$ cat config.mk
export PLATFORM = ihp-sg13g2
export DESIGN_NAME = fetch_buffer
export DESIGN_NICKNAME = d
export VERILOG_FILES = /design/src/rtl/cpu_pkg.sv /design/src/rtl/fetch_buffer_regfile.sv /design/src/rtl/fetch_buffer.sv
export SDC_FILE = /design/constraint.sdc
export NUM_CORES = 1
export LEC_CHECK = 0
export BUFFER_PORTS_ARGS = -buffer_cell sg13g2_buf_2
export CORE_ASPECT_RATIO = 0.75
export CORE_MARGIN = 20
export CORE_UTILIZATION = 58
export DETAILED_ROUTE_END_ITERATION = 16
export PLACE_DENSITY = 0.84
export REMOVE_ABC_BUFFERS = 1
export SYNTH_ARGS = -nofsm -noshare
export SYNTH_HDL_FRONTEND = slang
export SYNTH_SLANG_ARGS = --single-unit
$ cat constraint.sdc
create_clock -name clk -period 1.9 [get_ports clk]
set_clock_uncertainty 0.2 [all_clocks]
set_input_delay 0.095 -clock clk [delete_from_list [all_inputs] [get_ports clk]]
set_output_delay 0.095 -clock clk [all_outputs]
set_load 0.005 [all_outputs]
$ cat src/rtl/cpu_pkg.sv
// Shared CPU constants and types used by the fetch buffer and its storage.
package cpu_pkg;

    localparam int unsigned CPU_DATA_W = 16;
    localparam int unsigned CPU_ADDR_W = 16;
    localparam int unsigned CPU_FLAG_W = 5;
    localparam int unsigned FB_DEPTH   = 4;

    // One queued fetch: instruction word plus the PC it was fetched from.
    typedef struct packed {
        logic [CPU_DATA_W-1:0] instr;
        logic [CPU_ADDR_W-1:0] pc;
    } fb_entry_t;

    // Occupancy class of the queue; there is no other state beyond the pointers.
    typedef enum logic [1:0] {
        FbEmpty   = 2'd0,
        FbPartial = 2'd1,
        FbFull    = 2'd2
    } fb_level_e;

    // Classify occupancy from the pointer-derived empty/full indications.
    function automatic fb_level_e fb_level_of(input logic empty, input logic full);
        fb_level_e lvl;
        if (empty) begin
            lvl = FbEmpty;
        end else if (full) begin
            lvl = FbFull;
        end else begin
            lvl = FbPartial;
        end
        return lvl;
    endfunction

endpackage

$ cat src/rtl/fetch_buffer_regfile.sv
// Storage array for the fetch buffer: one write port, one asynchronous read port.
// The array is deliberately not reset; validity is tracked by the pointers.
module fetch_buffer_regfile
    import cpu_pkg::*;
#(
    parameter int unsigned DEPTH = FB_DEPTH,
    parameter int unsigned WIDTH = CPU_DATA_W + CPU_ADDR_W
) (
    input  logic                     clk,
    input  logic                     wr_en,
    input  logic [$clog2(DEPTH)-1:0] wr_addr,
    input  logic [WIDTH-1:0]         wr_data,
    input  logic [$clog2(DEPTH)-1:0] rd_addr,
    output logic [WIDTH-1:0]         rd_data
);

    logic [WIDTH-1:0] mem [DEPTH];

    // Write the addressed entry when enabled.
    always_ff @(posedge clk) begin
        if (wr_en) begin
            mem[wr_addr] <= wr_data;
        end
    end

    // Asynchronous read of the addressed entry.
    always_comb begin
        rd_data = mem[rd_addr];
    end

endmodule

$ cat src/rtl/fetch_buffer.sv
// Instruction fetch queue between instruction memory and the FSM/decoder,
// plus the saved-PSR flag register.
// Pointers are one bit wider than the index so full and empty are distinguishable.
module fetch_buffer
    import cpu_pkg::*;
#(
    parameter int unsigned DATA_W = CPU_DATA_W,
    parameter int unsigned ADDR_W = CPU_ADDR_W,
    parameter int unsigned DEPTH  = FB_DEPTH,
    parameter int unsigned FLAG_W = CPU_FLAG_W
) (
    input  logic                   clk,
    input  logic                   reset,
    input  logic                   fetch_valid,
    input  logic [DATA_W-1:0]      fetch_instr,
    input  logic [ADDR_W-1:0]      fetch_pc,
    output logic                   fetch_ready,
    output logic                   issue_valid,
    output logic [DATA_W-1:0]      issue_instr,
    output logic [ADDR_W-1:0]      issue_pc,
    input  logic                   issue_ready,
    input  logic                   flush,
    input  logic                   flag_load,
    input  logic [FLAG_W-1:0]      flag_in,
    output logic [FLAG_W-1:0]      flags_q,
    output logic [$clog2(DEPTH):0] count,
    output logic                   drop_err
);

    localparam int unsigned IDX_W   = $clog2(DEPTH);
    localparam int unsigned PTR_W   = IDX_W + 1;
    localparam int unsigned ENTRY_W = DATA_W + ADDR_W;
    localparam logic [PTR_W-1:0] PTR_STEP = PTR_W'(1);

    logic [PTR_W-1:0]   rd_ptr;
    logic [PTR_W-1:0]   wr_ptr;
    logic               empty;
    logic               full;
    fb_level_e          level;
    logic               push;
    logic               pop;
    logic [ENTRY_W-1:0] wr_entry;
    logic [ENTRY_W-1:0] rd_entry;

    // Occupancy from pointer comparison; count wraps naturally modulo 2*DEPTH.
    always_comb begin
        empty = (rd_ptr == wr_ptr);
        full  = (rd_ptr[IDX_W] != wr_ptr[IDX_W]) &&
                (rd_ptr[IDX_W-1:0] == wr_ptr[IDX_W-1:0]);
        level = fb_level_of(empty, full);
        count = wr_ptr - rd_ptr;
    end

    // Handshakes; flush blocks both sides, and a same-cycle pop never frees a slot early.
    always_comb begin
        fetch_ready = (level != FbFull) && !flush;
        issue_valid = (level != FbEmpty);
        push        = fetch_valid && fetch_ready;
        pop         = issue_valid && issue_ready && !flush;
    end

    // Pack the incoming fetch and unpack the head entry; head reads as zero when empty.
    always_comb begin
        wr_entry = {fetch_instr, fetch_pc};
        if (issue_valid) begin
            issue_instr = rd_entry[ENTRY_W-1:ADDR_W];
            issue_pc    = rd_entry[ADDR_W-1:0];
        end else begin
            issue_instr = '0;
            issue_pc    = '0;
        end
    end

    fetch_buffer_regfile #(
        .DEPTH (DEPTH),
        .WIDTH (ENTRY_W)
    ) u_regfile (
        .clk     (clk),
        .wr_en   (push),
        .wr_addr (wr_ptr[IDX_W-1:0]),
        .wr_data (wr_entry),
        .rd_addr (rd_ptr[IDX_W-1:0]),
        .rd_data (rd_entry)
    );

    // Pointer update: reset, then flush, then independent push/pop advance.
    always_ff @(posedge clk) begin
        if (!reset) begin
            rd_ptr <= '0;
            wr_ptr <= '0;
        end else if (flush) begin
            rd_ptr <= '0;
            wr_ptr <= '0;
        end else begin
            if (push) begin
                wr_ptr <= wr_ptr + PTR_STEP;
            end
            if (pop) begin
                rd_ptr <= rd_ptr + PTR_STEP;
            end
        end
    end

    // Sticky overflow flag: a refused fetch outside a flush is a lost instruction.
    always_ff @(posedge clk) begin
        if (!reset) begin
            drop_err <= 1'b0;
        end else if (fetch_valid && !fetch_ready && !flush) begin
            drop_err <= 1'b1;
        end
    end

    // Saved-PSR flags; independent of flush.
    always_ff @(posedge clk) begin
        if (!reset) begin
            flags_q <= '0;
        end else if (flag_load) begin
            flags_q <= flag_in;
        end
    end

endmodule

==> results of run 1 <==
-- worst max-delay path, cell delays in order --
cell and delay, ns:
dlygate4sd3_1 0.36, buf_2 0.09, inv_1 0.08, nand2_2 0.08, dlygate4sd3_1 0.44, nor4_2 0.15, buf_2 0.14, buf_2 0.19
mux2_1 0.20
-- sequential cells by signal, summed over array words and instances (netlist names), named ones only --
signal and cells:
drop_err 1, u_regfile.mem 128, flags_q 5, rd_ptr 3
wr_ptr 3
-- cells in the mapped netlist --
cell,n,area [sq um]
nand2_2,1,10.89
nand2_1,4,29.03
buf_8,9,212.3
nand2b_1,1,9.072
or3_1,3,38.10
buf_2,5,45.36
nor4_2,2,43.55
inv_1,4,21.77
nor2b_1,2,18.14
a21oi_1,8,72.58
xor2_1,1,14.52
or3_2,2,29.03
mux2_1,134,2431
buf_16,1,45.36
nor2_1,3,21.77
tiehi,1,7.258
xnor2_1,5,72.58
buf_4,3,43.55
and2_1,37,335.7
buf_1,13,94.35
o21ai_1,5,45.36
and3_1,2,25.40
nand3b_1,1,12.70
inv_2,1,7.258
dfrbpq_1,142,6956
mux4_1,32,1219
nand4_1,1,10.89
nor3_2,2,32.66
-- how the worst max path moves through the flow --
stage,slack (ns),to,startpoint,cells past startpoint
after floorplan,-0.38,u_regfile.mem[0][0]$_DFFE_PP_,wr_ptr[1]$_SDFFE_PP0P_,4
after global placement,0.21,u_regfile.mem[0][20]$_DFFE_PP_,wr_ptr[1]$_SDFFE_PP0P_,5
after detailed placement,0.18,u_regfile.mem[0][22]$_DFFE_PP_,wr_ptr[1]$_SDFFE_PP0P_,5
after CTS,0.002,issue_instr[10],wr_ptr[0]$_SDFFE_PP0P_,7
after global routing,0.02,issue_instr[4],rd_ptr[1]$_SDFFE_PP0P_,7
final,0.09,u_regfile.mem[0][22]$_DFFE_PP_,flush,9
-- layout make-up --
cell class / count / area (sq um) / share of cell area, %
Timing Repair Buffer: 171 / 1914 / 11.97
Tie cell: 142 / 1031 / 6.446
Inverter: 5 / 29.03 / 0.1816
Clock inverter: 14 / 76.20 / 0.4766
Multi-Input combinational cell: 246 / 4473 / 27.97
Sequential cell: 142 / 6962 / 43.54
Clock buffer: 49 / 1504 / 9.408
-- cell families (layout without fill, tap and decap cells) --
kind of cell	count (synthesis)	count (layout)	synth area share [%]
flops	142	142	58.43
compound gates	13	13	0.9906
buf+inv	36	239	3.947
mux	166	166	30.66
xor+xnor	6	6	0.7315
other cells	1	142	0.06096
simple gates	61	61	5.181
-- through the flow --
stage                     worst slack [ns]  power, mW  instance area, sq um  std cells
final                              0.09478      8.703                 15990        769
after global routing               0.01884      8.926                 15990        769
after CTS                         0.001505      8.700                 15940        765
after detailed placement            0.1792      5.052                 13610        656
after global placement              0.2135      5.022                 13610        656
after floorplan                    -0.3783      4.885                 12490        535
-- what timing repair did --
| item | in CTS | in global routing |
|---|---|---|
| pin swaps | 0 | 3 |
| cloned | 0 | 0 |
| setup buffers | 0 | 4 |
| hold buffers | 46 | 0 |
| endpoints found under the hold margin | 142 | 0 |
| setup endpoints to repair | 15 | 47 |
| resized for setup | 2 | 5 |
-- placed cells by master (no fill, tap or decap) --
master,synthesis,layout
buf_8,9,37
nand2_2,1,1
mux2_1,134,134
nand2_1,4,4
dfrbpq_2,0,3
tiehi,1,142
o21ai_1,5,5
inv_2,1,1
buf_1,13,19
buf_2,5,101
and3_2,0,1
nor2b_1,2,2
dfrbpq_1,142,139
and2_1,37,37
or3_2,2,2
xor2_1,1,1
nor4_2,2,2
nand4_1,1,1
nand3b_1,1,1
dlygate4sd3_1,0,46
and3_1,2,1
a21oi_1,8,8
buf_16,1,16
xnor2_1,5,5
buf_4,3,1
mux4_1,32,32
nor2_1,3,3
or3_1,3,3
nand2b_1,1,1
inv_1,4,18
nor3_2,2,2
-- power groups by stage --
| stage | registers [mW] | logic [mW] | clock network [mW] |
|---|---|---|---|
| detailed placement | 4.58 | 0.467 | 0 |
| global placement | 4.57 | 0.453 | 0 |
| floorplan | 4.54 | 0.345 | 0 |
| finish | 4.56 | 0.548 | 3.60 |
| global route | 4.58 | 0.592 | 3.75 |
| CTS | 4.56 | 0.537 | 3.60 |
-- layer usage --
metal,vias to the layer above,wire [microns]
Metal3,65,8890
Metal2,1940,12780
Metal4,2,405
Metal1,2223,-
Metal5,-,12
==> flow_metrics.env, run 1 <==
export IMPL_viasPerCell=5.501
export IMPL_antennaDiodeCount=0
export IMPL_ant_nets=0
export IMPL_synth_cell_type_count=28
export IMPL_layout_nets=800
export IMPL_violations="fanout limit"
export IMPL_clk_path_buf_depth=3
export IMPL_crit_arrival_ns=1.85
export IMPL_ys_warn_count=1
export IMPL_dieArea_sq_um=33710
export IMPL_numCtsBuffers=49
export IMPL_rsz0062_at_grt="false"
export IMPL_status="complete, but fails checks"
export IMPL_initial_core_util_pct=59.61
export IMPL_pwr_density_cell_nw_per_um2=544.3
export IMPL_track_usage_pct=9.029
export IMPL_r2r_slack_ns=0.22
export IMPL_worstMarginPinSlew_ns=0.4020
export IMPL_hold_viol_final=0
export IMPL_cp_required_ns=1.94
export IMPL_ys_ff_latch=142
export IMPL_hp_start="drop_err$_SDFFE_PN0P_"
export IMPL_min_to="drop_err$_SDFFE_PN0P_"
export IMPL_r2r_end="u_regfile.mem[3][31]$_DFFE_PP_"
export IMPL_clk_pin_slew_ns=0.03
export IMPL_fmax_mhz=554.0
export IMPL_maxCapViolations=0
export IMPL_swShare_pct=15.91
export IMPL_grt_max_degree=17
export IMPL_pwr_share_seq_pct=52.4
export IMPL_tns_ns=0
export IMPL_grt_pass1_wl_mm=33.93
export IMPL_drt_iter0_drc=239
export IMPL_first_pass_iters=4
export IMPL_whs_path_depth=2
export IMPL_p_leak_nw=396.7
export IMPL_fin_util_pct=80.05
export IMPL_core_region_area_sq_um=19970
export IMPL_finalSetupViolations=0
export IMPL_wirelength_mm=22.08
export IMPL_hpwlAfterDp_mm=15.11
export IMPL_reg2reg_depth=5
export IMPL_io_buffer_count=85
export IMPL_syn_cell_area_sq_um=11910
export IMPL_irDropWorstVdd_mv=4.392
export IMPL_hp_class="reg -> reg"
export IMPL_end_kind="flop"
export IMPL_htreeDepth=5
export IMPL_drive_gt1_share_pct=21.72
export IMPL_worstSkewPairLatency_ns=0.37
export IMPL_grt_use_metal3_pct=12.93
export IMPL_cts_tree="done"
export IMPL_path_max_fanout=8
export IMPL_p_comb_share_pct=6.3
export IMPL_routabilityCongestion=0.5060
export IMPL_syn_avg_cell_area_sq_um=28.01
export IMPL_io_pins=86
export IMPL_drv_slew=0
export IMPL_gr_total_overflow=0
export IMPL_critical_path_class="in -> reg"
export IMPL_wire_per_inst_microns=28.72
export IMPL_switchingPower_mw=1.384
export IMPL_grt_pass1_vias=4658
export IMPL_fp_dieH_microns=164.1
export IMPL_busiest_layer="Metal2"
export IMPL_grt_util_metal2_pct=24.73
export IMPL_r2r_start="rd_ptr[1]$_SDFFE_PP0P_"
export IMPL_period_needed_ns=1.805
export IMPL_timing_slew_headroom_pct=83.97
export IMPL_cts_root_buf="buf_8"
export IMPL_grt_util_metal4_pct=0
export IMPL_die_w_microns=205.4
export IMPL_syn_to_final_growth_pct=34.29
export IMPL_fin_hold_ws_ns=0.09584
export IMPL_ys_seq_area_share_pct=58.43
export IMPL_num_rows=32
export IMPL_drv_fanout=1
export IMPL_start_kind="input pin"
export IMPL_drc=0
export IMPL_pwr_share_clk_pct=41.3
export IMPL_cts_sinks=142
export IMPL_nWellTaps=0
export IMPL_via_count=4230
export IMPL_syn_inst=425
export IMPL_nFillCells=671
export IMPL_period_share_pct=95.01
export IMPL_intPower_mw=7.318
export IMPL_antenna_found_initial=0
(Power assumes the default switching activity.)
==> run 2, diff against run 1 <==
--- a/config.mk
+++ b/config.mk
@@ -8,9 +8,9 @@
 export BUFFER_PORTS_ARGS = -buffer_cell sg13g2_buf_2
 export CORE_ASPECT_RATIO = 0.75
 export CORE_MARGIN = 20
-export CORE_UTILIZATION = 58
+export CORE_UTILIZATION = 62
 export DETAILED_ROUTE_END_ITERATION = 16
-export PLACE_DENSITY = 0.84
+export PLACE_DENSITY = 0.89
 export REMOVE_ABC_BUFFERS = 1
 export SYNTH_ARGS = -nofsm -noshare
 export SYNTH_HDL_FRONTEND = slang
==> constraint.sdc (replaced) <==
create_clock -name clk -period 2.2 [get_ports clk]
set_clock_uncertainty 0.2 [all_clocks]
set_input_delay 0.11 -clock clk [delete_from_list [all_inputs] [get_ports clk]]
set_output_delay 0.11 -clock clk [all_outputs]
set_load 0.005 [all_outputs]
==> flow_metrics.env, run 2 (same netlist as run 1, synthesis figures left out) <==
export IMPL_violations="fanout limit"
export IMPL_whs_path_depth=2
export IMPL_grt_pass1_vias=4888
export IMPL_period_needed_ns=2.036
export IMPL_worstSkewPairLatency_ns=0.36
export IMPL_period_share_pct=92.54
export IMPL_htreeDepth=5
export IMPL_r2r_start="wr_ptr[1]$_SDFFE_PP0P_"
export IMPL_irDropWorstVdd_mv=3.113
export IMPL_drv_fanout=1
export IMPL_finalSetupViolations=0
export IMPL_ant_nets=0
export IMPL_wire_per_inst_microns=32.05
export IMPL_timing_slew_headroom_pct=78.68
export IMPL_gr_total_overflow=0
export IMPL_start_kind="flop"
export IMPL_io_pins=86
export IMPL_nWellTaps=0
export IMPL_rsz0062_at_grt="false"
export IMPL_dieArea_sq_um=32000
export IMPL_worstMarginPinSlew_ns=0.5346
export IMPL_antennaDiodeCount=0
export IMPL_maxCapViolations=0
export IMPL_end_kind="output port"
export IMPL_first_pass_iters=4
export IMPL_fin_area_sq_um=15880
export IMPL_critical_path_class="reg -> out"
export IMPL_clk_path_buf_depth=3
export IMPL_crit_arrival_ns=1.73
export IMPL_cts_tree="done"
export IMPL_path_max_fanout=8
export IMPL_viasPerCell=5.848
export IMPL_cts_root_buf="buf_8"
export IMPL_nFillCells=548
export IMPL_num_rows=31
export IMPL_fp_dieH_microns=160.0
export IMPL_status="complete, but fails checks"
export IMPL_min_to="drop_err$_SDFFE_PN0P_"
export IMPL_hp_start="drop_err$_SDFFE_PN0P_"
export IMPL_regMostFlops="u_regfile.mem"
export IMPL_die_w_microns=200.0
export IMPL_wirelength_mm=24.49
export IMPL_cts_sinks=142
export IMPL_via_count=4468
export IMPL_layout_common_cells="dfrbpq_1, tiehi, mux2_1"
export IMPL_drt_iter0_drc=265
export IMPL_grt_pass1_wl_mm=37.29
export IMPL_grt_max_degree=17
export IMPL_core_region_area_sq_um=18730
export IMPL_drive_gt1_share_pct=19.37
export IMPL_routabilityCongestion=0.4983
export IMPL_r2r_slack_ns=0.30
export IMPL_reg2reg_depth=5
export IMPL_fmax_mhz=491.2
export IMPL_hp_class="reg -> reg"
export IMPL_drc=0
export IMPL_hpwlAfterDp_mm=15.76
export IMPL_syn_to_final_growth_pct=33.39
export IMPL_clk_pin_slew_ns=0.02
export IMPL_r2r_end="u_regfile.mem[0][15]$_DFFE_PP_"
export IMPL_io_buffer_count=85
export IMPL_drv_slew=0
export IMPL_reg_largest_list="u_regfile.mem: 128 flops, flags_q: 5 flops"
export IMPL_cp_required_ns=1.89
export IMPL_pwr_density_cell_nw_per_um2=477.6
export IMPL_hold_viol_final=0
export IMPL_numCtsBuffers=49
export IMPL_layout_nets=795
export IMPL_place_area_sq_um=13550
export IMPL_initial_core_util_pct=63.57
export IMPL_p_leak_nw=332.2
export IMPL_antenna_found_initial=0
export IMPL_tns_ns=0
export IMPL_worstSetupStartpoint="wr_ptr[0]$_SDFFE_PP0P_"
export IMPL_track_usage_pct=10.38
export IMPL_largest_reg_flops=128
export IMPL_cts_setup_buffers=0
[run 2: cell types whose count changed in the layout (fill, tap and decap cells not counted)]
| cell | delta |
|---|---|
| and3_2 | -1 |
| dfrbpq_2 | -3 |
| and3_1 | +1 |
| buf_1 | +11 |
| inv_2 | +1 |
| inv_1 | -1 |
| buf_8 | -3 |
| dfrbpq_1 | +3 |
| buf_4 | +1 |
| buf_2 | -14 |
[run 2: how the worst max path moves through the flow]
stage	to	slack (ns)	cells past startpoint
finish	issue_pc[5]	0.16	7
global route	issue_pc[5]	0.08	7
CTS	issue_pc[9]	0.11	7
detailed placement	u_regfile.mem[0][15]$_DFFE_PP_	0.35	5
global placement	u_regfile.mem[0][30]$_DFFE_PP_	0.44	5
floorplan	u_regfile.mem[0][0]$_DFFE_PP_	-0.08	4
[run 2: area by class of cell]
cell class | instances | area [sq um] | area share [%]
clock buffer | 49 | 1504 | 9.471
clock inverter | 14 | 76.20 | 0.4798
sequential | 142 | 6956 | 43.80
inverter | 5 | 30.84 | 0.1942
timing repair buffer | 166 | 1811 | 11.40
tie | 142 | 1031 | 6.489
multi-input combinational | 246 | 4473 | 28.16
[run 2: routing by layer]
metal / vias up / track usage (%) / wire, microns
Metal4: 4 / 0.3021 / 481
Metal1: 2217 / - / -
Metal5: - / 0 / 10
Metal2: 2167 / 27.47 / 14240
Metal3: 80 / 15.05 / 9752
[run 2: power by group]
part           switching (mW)  internal (mW)
Sequential              0.110           3.84
Clock                   0.980           2.17
Combinational           0.176          0.310
Total                    1.27           6.32
[run 2: timing repair]
item	CTS	global route
hold buffers	46	0
endpoints found under the hold margin	142	0
endpoints found under the setup margin	0	3
resized for setup	0	1
[run 2: stage by stage]
stage | cells | util, % | hold WS, ns | worst slack (ns) | power, mW
after floorplan | 535 | - | -0.003462 | -0.07832 | 4.219
after global placement | 655 | 72.33 | 0.07277 | 0.4378 | 4.341
after detailed placement | 655 | 72.33 | 0.07934 | 0.3527 | 4.373
after CTS | 764 | 84.78 | 0.08662 | 0.1092 | 7.545
after global routing | 764 | 84.79 | 0.1079 | 0.07907 | 7.769
final | 764 | 84.79 | 0.08203 | 0.1640 | 7.585
[run 2: worst max-delay path, cell delays in order, from the launching register on]
cell and delay [ns]:
dfrbpq_1 0.26, xnor2_1 0.18, and3_1 0.24, inv_2 0.16, buf_1 0.16, buf_1 0.17
and2_1 0.11, buf_2 0.08
==> run 3, diff against run 2 <==
--- a/config.mk
+++ b/config.mk
@@ -5,12 +5,12 @@
 export SDC_FILE = /design/constraint.sdc
 export NUM_CORES = 1
 export LEC_CHECK = 0
+export ABC_AREA = 1
 export BUFFER_PORTS_ARGS = -buffer_cell sg13g2_buf_2
-export CORE_ASPECT_RATIO = 0.75
 export CORE_MARGIN = 20
-export CORE_UTILIZATION = 62
+export CORE_UTILIZATION = 64
 export DETAILED_ROUTE_END_ITERATION = 16
-export PLACE_DENSITY = 0.89
+export PLACE_DENSITY = 0.9
 export REMOVE_ABC_BUFFERS = 1
 export SYNTH_ARGS = -nofsm -noshare
 export SYNTH_HDL_FRONTEND = slang
==> flow_metrics.env, run 3 <==
export IMPL_status="complete, but fails checks"
export IMPL_violations="fanout limit"
export IMPL_syn_inst=910
export IMPL_grt_pass1_vias=7212
export IMPL_drv_fanout=1
export IMPL_synth_ff_type="dfrbpq_1"
export IMPL_irDropWorstVdd_mv=11.13
export IMPL_maxCapViolations=0
export IMPL_ys_ff_latch=142
export IMPL_worstSkewPairLatency_ns=0.37
export IMPL_period_needed_ns=1.979
export IMPL_synth_common_cells="nand2_1, dfrbpq_1, nand4_1, inv_1"
export IMPL_hp_class="in -> reg"
export IMPL_wirelength_mm=30.19
export IMPL_syn_cell_area_sq_um=14090
export IMPL_tns_ns=0
export IMPL_critical_path_class="reg -> out"
export IMPL_clk_pin_slew_ns=0.03
export IMPL_fmax_mhz=505.4
export IMPL_ys_seq_area_share_pct=49.39
export IMPL_end_kind="output port"
export IMPL_crit_arrival_ns=1.67
export IMPL_numCtsBuffers=49
export IMPL_busiest_layer="Metal2"
export IMPL_drive_gt1_share_pct=17.02
export IMPL_io_buffer_count=85
export IMPL_fp_dieH_microns=188.4
export IMPL_wire_per_inst_microns=23.68
export IMPL_cts_root_buf="buf_8"
export IMPL_timing_final_ws_setup_ns=0.2214
export IMPL_drt_iter0_drc=574
export IMPL_largest_reg_flops=128
export IMPL_gr_total_overflow=0
export IMPL_clk_path_buf_depth=3
export IMPL_cts_tree="done"
export IMPL_nWellTaps=0
export IMPL_drv_slew=0
export IMPL_grt_max_degree=17
export IMPL_viasPerCell=5.745
export IMPL_fin_util_pct=84.27
export IMPL_htreeDepth=5
export IMPL_drc=0
export IMPL_worstMarginPinSlew_ns=0.3853
export IMPL_dieArea_sq_um=35480
export IMPL_grt_pass1_wl_mm=47.55
export IMPL_antennaDiodeCount=0
export IMPL_core_region_area_sq_um=21240
export IMPL_place_ws_ns=0.3865
export IMPL_synth_cell_type_count=26
export IMPL_synth_most_common_cell="nand2_1"
export IMPL_yosysTopAreaCell="dfrbpq_1"
export IMPL_timing_slew_headroom_pct=84.63
export IMPL_reg_largest_list="u_regfile.mem: 128 flops, flags_q: 5 flops"
export IMPL_syn_avg_cell_area_sq_um=15.48
export IMPL_pwr_density_cell_nw_per_um2=435.3
export IMPL_cp_required_ns=1.89
export IMPL_yosysTopAreaCellShare_pct=49.39
export IMPL_hold_viol_final=0
export IMPL_synth_area_leaders="dfrbpq_1, nand2_1, nand4_1, a21oi_1, inv_1"
export IMPL_initial_core_util_pct=66.34
export IMPL_first_pass_iters=5
export IMPL_via_count=7325
export IMPL_layout_nets=1306
export IMPL_regMostFlops="u_regfile.mem"
export IMPL_mostFrequentLayoutCell="nand2_1"
export IMPL_grt_use_metal3_pct=17.31
export IMPL_ys_warn_count=1
export IMPL_syn_to_final_growth_pct=27.03
export IMPL_layout_common_cells="nand2_1, dfrbpq_1, tiehi"
export IMPL_rsz0062_at_grt="false"
export IMPL_num_rows=38
export IMPL_io_pins=86
export IMPL_grt_util_metal4_pct=0.5388
export IMPL_p_leak_nw=369.0
export IMPL_antenna_found_initial=0
export IMPL_die_w_microns=188.4
export IMPL_finalSetupViolations=0
export IMPL_routabilityCongestion=0.5354
export IMPL_hpwlAfterDp_mm=21.05
export IMPL_grt_util_metal2_pct=29.51
export IMPL_cts_sinks=142
export IMPL_start_kind="flop"
export IMPL_track_usage_pct=11.48
export IMPL_period_share_pct=89.94
export IMPL_path_max_fanout=8
export IMPL_ant_nets=0
[run 3: cell count changes after synthesis, moves of 25 or more]
cell	previous run	this run
nand2_2	1	31
and2_1	37	3
a22oi_1	0	32
nor2_1	3	53
mux4_1	32	0
nand2_1	4	203
inv_1	4	79
nand2b_1	1	33
nand4_1	1	96
a21oi_1	8	53
buf_1	13	38
o21ai_1	5	37
mux2_1	134	0
[run 3: cell type report]
| cell class | count | area (sq um) |
|---|---|---|
| Clock buffer | 49 | 1504 |
| Tie cell | 142 | 1031 |
| Multi-Input combinational cell | 606 | 5516 |
| Inverter | 80 | 437.3 |
| Sequential cell | 142 | 6956 |
| Timing Repair Buffer | 242 | 2375 |
| Fill cell | 695 | 3340 |
| Clock inverter | 14 | 76.20 |
[run 3: worst max-delay path, cell delays in order, from the launching register on]
cell      delay, ns
dfrbpq_1       0.25
xnor2_1        0.20
nand3_1        0.34
buf_1          0.17
buf_1          0.16
and2_1         0.10
buf_2          0.07
[run 3: logic make-up (layout without fill, tap and decap cells)]
logic type	after synthesis	after routing	synth area share, %
AOI/OAI and AO/OA	144	144	10.53
other	1	142	0.05152
xor gates and xnor gates	6	6	0.6183
and+or+nand+nor	456	456	28.00
buffers and inverters	161	385	11.41
DFF	142	142	49.39
[run 3: final timing paths]
kind                                       from                            end  slack, ns  cells after the start
setup / recovery         wr_ptr[1]$_SDFFE_PP0P_                    fetch_ready       0.22                      6
setup reg to reg         wr_ptr[1]$_SDFFE_PP0P_         rd_ptr[0]$_SDFFE_PP0P_       0.22                      7
hold / removal                      fetch_valid  u_regfile.mem[2][3]$_DFFE_PP_       0.03                      6
hold reg to reg   u_regfile.mem[1][7]$_DFFE_PP_  u_regfile.mem[1][7]$_DFFE_PP_       0.08                      2
[run 3: per-layer routing]
metal	wire, microns	share of wire [%]
Metal4	2194	7.3
Metal2	15280	51
Metal3	12680	42
Metal5	36	0.12
[run 3: where the power goes]
part	total (mW)	internal [mW]	switching, mW
clock network	3.11	2.17	0.935
logic	0.673	0.305	0.369
registers	4.01	3.88	0.131
total	7.79	6.36	1.43
[run 3: stage by stage]
stage	hold WS [ns]	std cells	total power [mW]	cell area [sq um]
final	0.03100	1275	7.791	17900
after global routing	0.02900	1275	8.032	17900
after CTS	0.002598	1274	7.778	17880
after detailed placement	0.05843	1163	4.614	15520
after global placement	0.05648	1163	4.574	15520
after floorplan	-0.01922	970	4.390	13940
[run 3: what timing repair did]
item	in CTS	in global routing
hold buffers	48	0
endpoints found under the hold margin	142	0
setup buffers	0	1
gates resized for setup	0	2
endpoints found under the setup margin	0	11
